--- src/rtl/ctrl_bus_pkg.sv ---
// Shared constants and types for the SOPC control-bus responder.
package ctrl_bus_pkg;

  localparam logic [7:0] ADDR_STATUS = 8'h10;
  localparam logic [7:0] ADDR_CTRL   = 8'h11;

  // Bit positions inside a write to ADDR_CTRL
  localparam int unsigned CTRL_CLR      = 0;
  localparam int unsigned CTRL_ABORT    = 1;
  localparam int unsigned CTRL_DONE_CLR = 2;

  typedef enum logic [1:0] {
    IDLE,
    RUN,
    DONE
  } run_state_t;

endpackage

--- src/rtl/ctrl_bus_slave_strobe_edge.sv ---
// Two-flop rising-edge detector for a software-toggled PIO strobe level.
module strobe_edge (
  input  logic clk,
  input  logic reset,
  input  logic strobe,
  output logic rise
);

  logic s_q;
  logic s_q2;

  // Sample the strobe and keep one cycle of history
  always_ff @(posedge clk) begin
    if (reset) begin
      s_q  <= 1'b0;
      s_q2 <= 1'b0;
    end else begin
      s_q  <= strobe;
      s_q2 <= s_q;
    end
  end

  assign rise = s_q & ~s_q2;

endmodule

--- src/rtl/ctrl_bus_slave.sv ---
// Control-bus responder: byte register file, gate-length register and run controller.
module ctrl_bus_slave
  import ctrl_bus_pkg::*;
#(
  parameter int unsigned NCFG = 8
) (
  input  logic              clk,
  input  logic              reset,
  input  logic [7:0]        addr_in,
  input  logic [7:0]        wdata_in,
  output logic [7:0]        rdata_out,
  input  logic              addr_write,
  input  logic              swrite,
  input  logic              sread,
  input  logic              cread,
  input  logic              swrite32,
  input  logic [31:0]       wdata32,
  output logic [31:0]       rdata32,
  input  logic              start_step,
  output logic              stop_step,
  output logic              gate,
  output logic              clr_counters,
  output logic [8*NCFG-1:0] cfg_out
);

  logic aw_edge, sw_edge, sr_edge, cr_edge, sw32_edge, st_edge;

  strobe_edge u_aw   (.clk(clk), .reset(reset), .strobe(addr_write), .rise(aw_edge));
  strobe_edge u_sw   (.clk(clk), .reset(reset), .strobe(swrite),     .rise(sw_edge));
  strobe_edge u_sr   (.clk(clk), .reset(reset), .strobe(sread),      .rise(sr_edge));
  strobe_edge u_cr   (.clk(clk), .reset(reset), .strobe(cread),      .rise(cr_edge));
  strobe_edge u_sw32 (.clk(clk), .reset(reset), .strobe(swrite32),   .rise(sw32_edge));
  strobe_edge u_st   (.clk(clk), .reset(reset), .strobe(start_step), .rise(st_edge));

  logic [7:0]        addr_q;
  logic [7:0]        acc_addr;
  logic [8*NCFG-1:0] cfg_q;
  logic [31:0]       gate_len;
  logic [31:0]       remaining;
  run_state_t        state;
  logic [7:0]        status;
  logic [7:0]        rd_data;
  logic              ctrl_wr;
  logic              abort;
  logic              done_clr;

  // An address strobe coinciding with a data strobe steers that access to the new address
  assign acc_addr = aw_edge ? addr_in : addr_q;
  assign ctrl_wr  = sw_edge && (acc_addr == ADDR_CTRL);
  assign abort    = ctrl_wr && wdata_in[CTRL_ABORT];
  assign done_clr = ctrl_wr && wdata_in[CTRL_DONE_CLR];
  assign status   = {5'b0, gate, state == DONE, state == RUN};
  assign cfg_out  = cfg_q;

  // Read mux: config registers, status, everything else reads zero
  always_comb begin
    rd_data = '0;
    if (acc_addr == ADDR_STATUS) rd_data = status;
    for (int unsigned i = 0; i < NCFG; i++) begin
      if (acc_addr == 8'(i)) rd_data = cfg_q[8*i +: 8];
    end
  end

  // Address latch
  always_ff @(posedge clk) begin
    if (reset) addr_q <= '0;
    else if (aw_edge) addr_q <= addr_in;
  end

  // Config register writes; RO and unmapped addresses fall through untouched
  always_ff @(posedge clk) begin
    if (reset) begin
      cfg_q <= '0;
    end else if (sw_edge) begin
      for (int unsigned i = 0; i < NCFG; i++) begin
        if (acc_addr == 8'(i)) cfg_q[8*i +: 8] <= wdata_in;
      end
    end
  end

  // Byte read data register
  always_ff @(posedge clk) begin
    if (reset) rdata_out <= '0;
    else if (sr_edge) rdata_out <= rd_data;
  end

  // Gate length load and remaining-time snapshot
  always_ff @(posedge clk) begin
    if (reset) begin
      gate_len <= '0;
      rdata32  <= '0;
    end else begin
      if (sw32_edge) gate_len <= wdata32;
      if (cr_edge) rdata32 <= remaining;
    end
  end

  // Counter-bank clear pulse
  always_ff @(posedge clk) begin
    if (reset) clr_counters <= 1'b0;
    else clr_counters <= ctrl_wr && wdata_in[CTRL_CLR];
  end

  // Run controller with registered gate and stop_step; abort overrides everything
  always_ff @(posedge clk) begin
    if (reset) begin
      state     <= IDLE;
      remaining <= '0;
      gate      <= 1'b0;
      stop_step <= 1'b0;
    end else if (abort) begin
      state     <= IDLE;
      remaining <= '0;
      gate      <= 1'b0;
      stop_step <= 1'b0;
    end else begin
      case (state)
        IDLE, DONE: begin
          if (st_edge) begin
            remaining <= gate_len;
            if (gate_len == '0) begin
              state     <= DONE;
              gate      <= 1'b0;
              stop_step <= 1'b1;
            end else begin
              state     <= RUN;
              gate      <= 1'b1;
              stop_step <= 1'b0;
            end
          end else if (state == DONE && done_clr) begin
            state     <= IDLE;
            stop_step <= 1'b0;
          end
        end
        RUN: begin
          remaining <= remaining - 32'd1;
          if (remaining == 32'd1) begin
            state     <= DONE;
            gate      <= 1'b0;
            stop_step <= 1'b1;
          end
        end
        default: begin
          state     <= IDLE;
          remaining <= '0;
          gate      <= 1'b0;
          stop_step <= 1'b0;
        end
      endcase
    end
  end

endmodule
--- config.mk ---
export PLATFORM = ihp-sg13g2
export DESIGN_NAME = ctrl_bus_slave
export DESIGN_NICKNAME = d
export VERILOG_FILES = /design/src/rtl/ctrl_bus_pkg.sv /design/src/rtl/ctrl_bus_slave_strobe_edge.sv /design/src/rtl/ctrl_bus_slave.sv
export SDC_FILE = /design/constraint.sdc
export NUM_CORES = 1
export LEC_CHECK = 0
export BUFFER_PORTS_ARGS = -buffer_cell sg13g2_buf_2
export CAP_MARGIN = 25
export CORE_MARGIN = 17
export CORE_UTILIZATION = 33
export CTS_CLUSTER_SIZE = 4
export DETAILED_ROUTE_END_ITERATION = 12
export SETUP_SLACK_MARGIN = 0.05
export SYNTH_ARGS = -nofsm -noshare
export SYNTH_HDL_FRONTEND = slang
export SYNTH_HIERARCHICAL = 1
export SYNTH_SLANG_ARGS = --single-unit
--- constraint.sdc ---
create_clock -name clk -period 1.87 [get_ports clk]
set_input_delay 0.374 -clock clk [delete_from_list [all_inputs] [get_ports clk]]
set_output_delay 0.374 -clock clk [all_outputs]
set_load 0.05 [all_outputs]
==> results.sh <==
export IMPL_io_buffers=162
export IMPL_cp_startpoint="u_aw/s_q"
export IMPL_cp_top_family="buffers and inverters"
export IMPL_die_h_um=267
export IMPL_grt_max_degree=17
export IMPL_first_pass_iters=5
export IMPL_path_cells="nor2b_2 -> buf_1 -> nor2_1 -> a22oi_1 -> buf_1 -> nor4_2 -> buf_2 -> buf_2 -> a22oi_1 -> nand4_1 -> nor2b_1"
export IMPL_finalSetupTns_ps=0
export IMPL_cts_max_level=5
export IMPL_fin_ws_ps=139
export IMPL_rows=61
export IMPL_tritoncts="built"
export IMPL_max_stage_delay_ps=200
export IMPL_die_area_um2=71000
export IMPL_reg2reg_from="u_aw/s_q"
export IMPL_dp_hpwl_um=33300
export IMPL_clock_latency_ps=380
export IMPL_ys_seq_area_share_pct=52.7
export IMPL_reg2reg_depth=11
export IMPL_num_antenna_cells=0
export IMPL_final_hold_viol_count=0
export IMPL_p_switching_w=0.00198
export IMPL_ys_types=37
export IMPL_taps=0
export IMPL_vias=8567
export IMPL_fillers=3302
export IMPL_p_total_w=0.0106
export IMPL_dp_slack_ps=17.4
export IMPL_clock_skew_ps=10.7
export IMPL_dieWidth_um=267
export IMPL_setup_worst_path_end="rdata_out[6]"
export IMPL_antenna_left=0
export IMPL_core_um2=53500
export IMPL_antenna_found_initial=0
export IMPL_worstPathArrival_ps=1990
export IMPL_syn_area_um2=17800
export IMPL_cts_sinks=192
export IMPL_multi_input_area_um2=7380
export IMPL_pwr_share_clk_pct=35.9
export IMPL_relSlewSlack_pct=83.8
export IMPL_clock_root_buffer="buf_8"
export IMPL_max_freq_ghz=0.578
export IMPL_path_buf_inv=4
export IMPL_start_util_pct=33.4
export IMPL_overflow=0
export IMPL_postLayoutCoreUtil_pct=41.6
export IMPL_slowest_stage="a22oi_1"
export IMPL_cts_path_max_buffers=3
export IMPL_synth_warning_count=9
export IMPL_start_kind="flop"
export IMPL_ir_drop_v=0.00940
export IMPL_worst_pin_slew_ps=405
export IMPL_gp_congestion=0.498
export IMPL_p_per_area_nw_per_um2=478
export IMPL_avgSynthCellArea_um2=16.7
export IMPL_io_pins=163
export IMPL_path_clk_slew_ps=30
export IMPL_path_depth=11
export IMPL_switching_share_pct=18.6
export IMPL_seqCellArea_um2=9410
export IMPL_detail_route_wl_per_cell_um=27.9
export IMPL_r2r_end="rdata_out[6]"
export IMPL_crit_path_end_kind="flop"
export IMPL_via_per_inst=5.73
export IMPL_internal_power_w=0.00865
export IMPL_rrSetupSlack_ps=140
export IMPL_drcViolationCount=0
export IMPL_power_leakage_nw=2060
export IMPL_metal2_length_um=22400
export IMPL_nets=1552
export IMPL_finalCriticalPeriod_ps=1730
export IMPL_post_route_period_util_pct=92.6
export IMPL_grt_first_pass_wirelength_um=63500
export IMPL_crit_type="reg -> reg"
export IMPL_area_growth_pct=24.7
export IMPL_synth_cells=1067
export IMPL_drt_initial_drc_count=486
export IMPL_metal3_length_um=18300
export IMPL_p_seq_share_pct=55.0
export IMPL_grt_pass1_vias=8805
export IMPL_track_usage_pct=7.70
export IMPL_cap_violations=0
export IMPL_rsz0062_at_grt="false"
export IMPL_status="complete, but fails checks"
export IMPL_cp_max_fo=7
export IMPL_combPwrFrac_pct=9.0
export IMPL_final_layout_size_suffix_gt1_share_pct=18.2
export IMPL_cts_buffers=49
export IMPL_finalSetupViolations=0
export IMPL_drv_fanout=1
export IMPL_hold_path_class="in -> reg"
export IMPL_wl_um=41700
export IMPL_route_metal4_wl_um=1040
export IMPL_slew_violations=0
export IMPL_synth_seq_cells=192
export IMPL_required_ps=2130
export IMPL_violations="max-fanout violations"
-- power groups by stage --
stage               logic (W)  clock network, W  registers (W)
finish               0.000961           0.00382        0.00586
global route          0.00106           0.00406        0.00587
CTS                  0.000944           0.00386        0.00586
detailed placement   0.000939                 0        0.00591
global placement     0.000927                 0        0.00590
floorplan            0.000657                 0        0.00592
-- cell usage after synthesis --
library cell | count | area share, %
nor2_1 | 38 | 1.5
nor2_2 | 1 | 0.061
or3_1 | 1 | 0.071
and2_1 | 43 | 2.2
inv_1 | 29 | 0.88
or4_2 | 1 | 0.092
nor4_1 | 22 | 1.3
or4_1 | 1 | 0.081
nand3b_1 | 3 | 0.21
o21ai_1 | 40 | 2.0
nor4_2 | 12 | 1.5
nand3_1 | 5 | 0.25
nand2_2 | 3 | 0.18
mux2_1 | 34 | 3.5
a21oi_2 | 2 | 0.16
xnor2_1 | 4 | 0.33
xor2_1 | 3 | 0.24
and3_1 | 5 | 0.36
nor2b_2 | 19 | 1.4
buf_8 | 8 | 1.1
nand4_1 | 6 | 0.37
or2_1 | 5 | 0.25
nor3_1 | 24 | 1.2
tiehi | 7 | 0.28
buf_4 | 10 | 0.81
and4_1 | 6 | 0.49
a21oi_1 | 150 | 7.6
buf_1 | 49 | 2.0
a221oi_1 | 10 | 0.81
nor2b_1 | 21 | 1.1
nand2_1 | 159 | 6.5
a21o_1 | 6 | 0.43
dfrbpq_1 | 192 | 53
buf_2 | 18 | 0.92
nor3_2 | 3 | 0.27
nand2b_1 | 85 | 4.3
a22oi_1 | 42 | 2.6
-- layout by cell type, fill, tap and decap left out, types with 5 or more instances in the layout --
master	n
dfrbpq_1	192
a22oi_1	42
nor4_1	22
buf_16	16
a21o_1	5
nor3_1	23
buf_1	98
nor2b_2	19
a21oi_1	150
a221oi_1	10
nor2_1	38
and2_1	43
o21ai_1	40
nand2b_1	85
nor2b_1	21
buf_2	175
mux2_1	34
and3_1	5
nor4_2	12
and4_1	6
or2_1	5
nand4_1	6
tiehi	192
buf_8	37
nand3_1	5
inv_1	29
nand2_1	159
-- metrics by stage --
step,instance area (um^2),std cells,hold WS [ps]
2_1_floorplan,19200,1252,265
3_3_place_gp,20700,1436,274
3_5_place_dp,20700,1436,275
4_1_cts,22200,1485,120
5_1_grt,22300,1494,119
6_report,22300,1494,160
-- area by class of cell --
class / count / area share, %
Clock buffer: 49 / 6.76
Inverter: 29 / 0.709
Multi-Input combinational cell: 754 / 33.2
Sequential cell: 192 / 42.3
Tie cell: 192 / 6.26
Timing Repair Buffer: 278 / 10.8
-- worst min-delay path by stage --
| stage | from | endpoint | depth (start not counted) |
|---|---|---|---|
| after floorplan | u_aw/s_q | u_aw/s_q2 | 1 |
| after detailed placement | u_aw/s_q | u_aw/s_q2 | 1 |
| after global routing | start_step | u_st/s_q | 2 |
| after CTS | sread | u_sr/s_q | 2 |
| after global placement | u_sw/s_q | u_sw/s_q2 | 1 |
| final | cread | u_cr/s_q | 2 |
-- flip-flops by register name, summed over array words and instances, names as in the netlist, 8 cells and up --
register / count
addr_q: 8
cfg_out: 64
gate_len: 32
rdata32: 32
rdata_out: 8
remaining: 32
-- timing repair --
| action | CTS | global route |
|---|---|---|
| pin swaps | 0 | 3 |
| resized for setup | 1 | 9 |
| cloned | 0 | 0 |
| setup buffers | 0 | 9 |
| setup endpoints to repair | 2 | 83 |
| hold buffers | 0 | 0 |
-- worst register-to-register path: cells and delay by family (launching register included) --
kind,cells,stage delay (ps)
AO/OA/AOI/OAI,2,360
buffers and inverters,4,550
flip-flops,1,180
AND/OR/NAND/NOR,5,540
-- logic make-up (layout without fill, tap and decap cells) --
family	count (synthesis)	in the layout	synth area share, %
muxes	34	34	3.46
AOI/OAI and AO/OA	250	250	13.6
xor gates and xnor gates	7	7	0.570
and+or+nand+nor	463	463	23.7
DFF	192	192	52.7
other	7	192	0.285
buffers and inverters	114	356	5.67
-- metal layers --
metal | track usage [%] | part of all wire (%) | vias up
Metal5 | 0 | 0.046 | -
Metal4 | 0.0782 | 2.5 | 2
Metal3 | 12.2 | 44 | 157
Metal2 | 19.2 | 54 | 3938
Metal1 | - | - | 4470
Power figures use the tool's default switching activity.
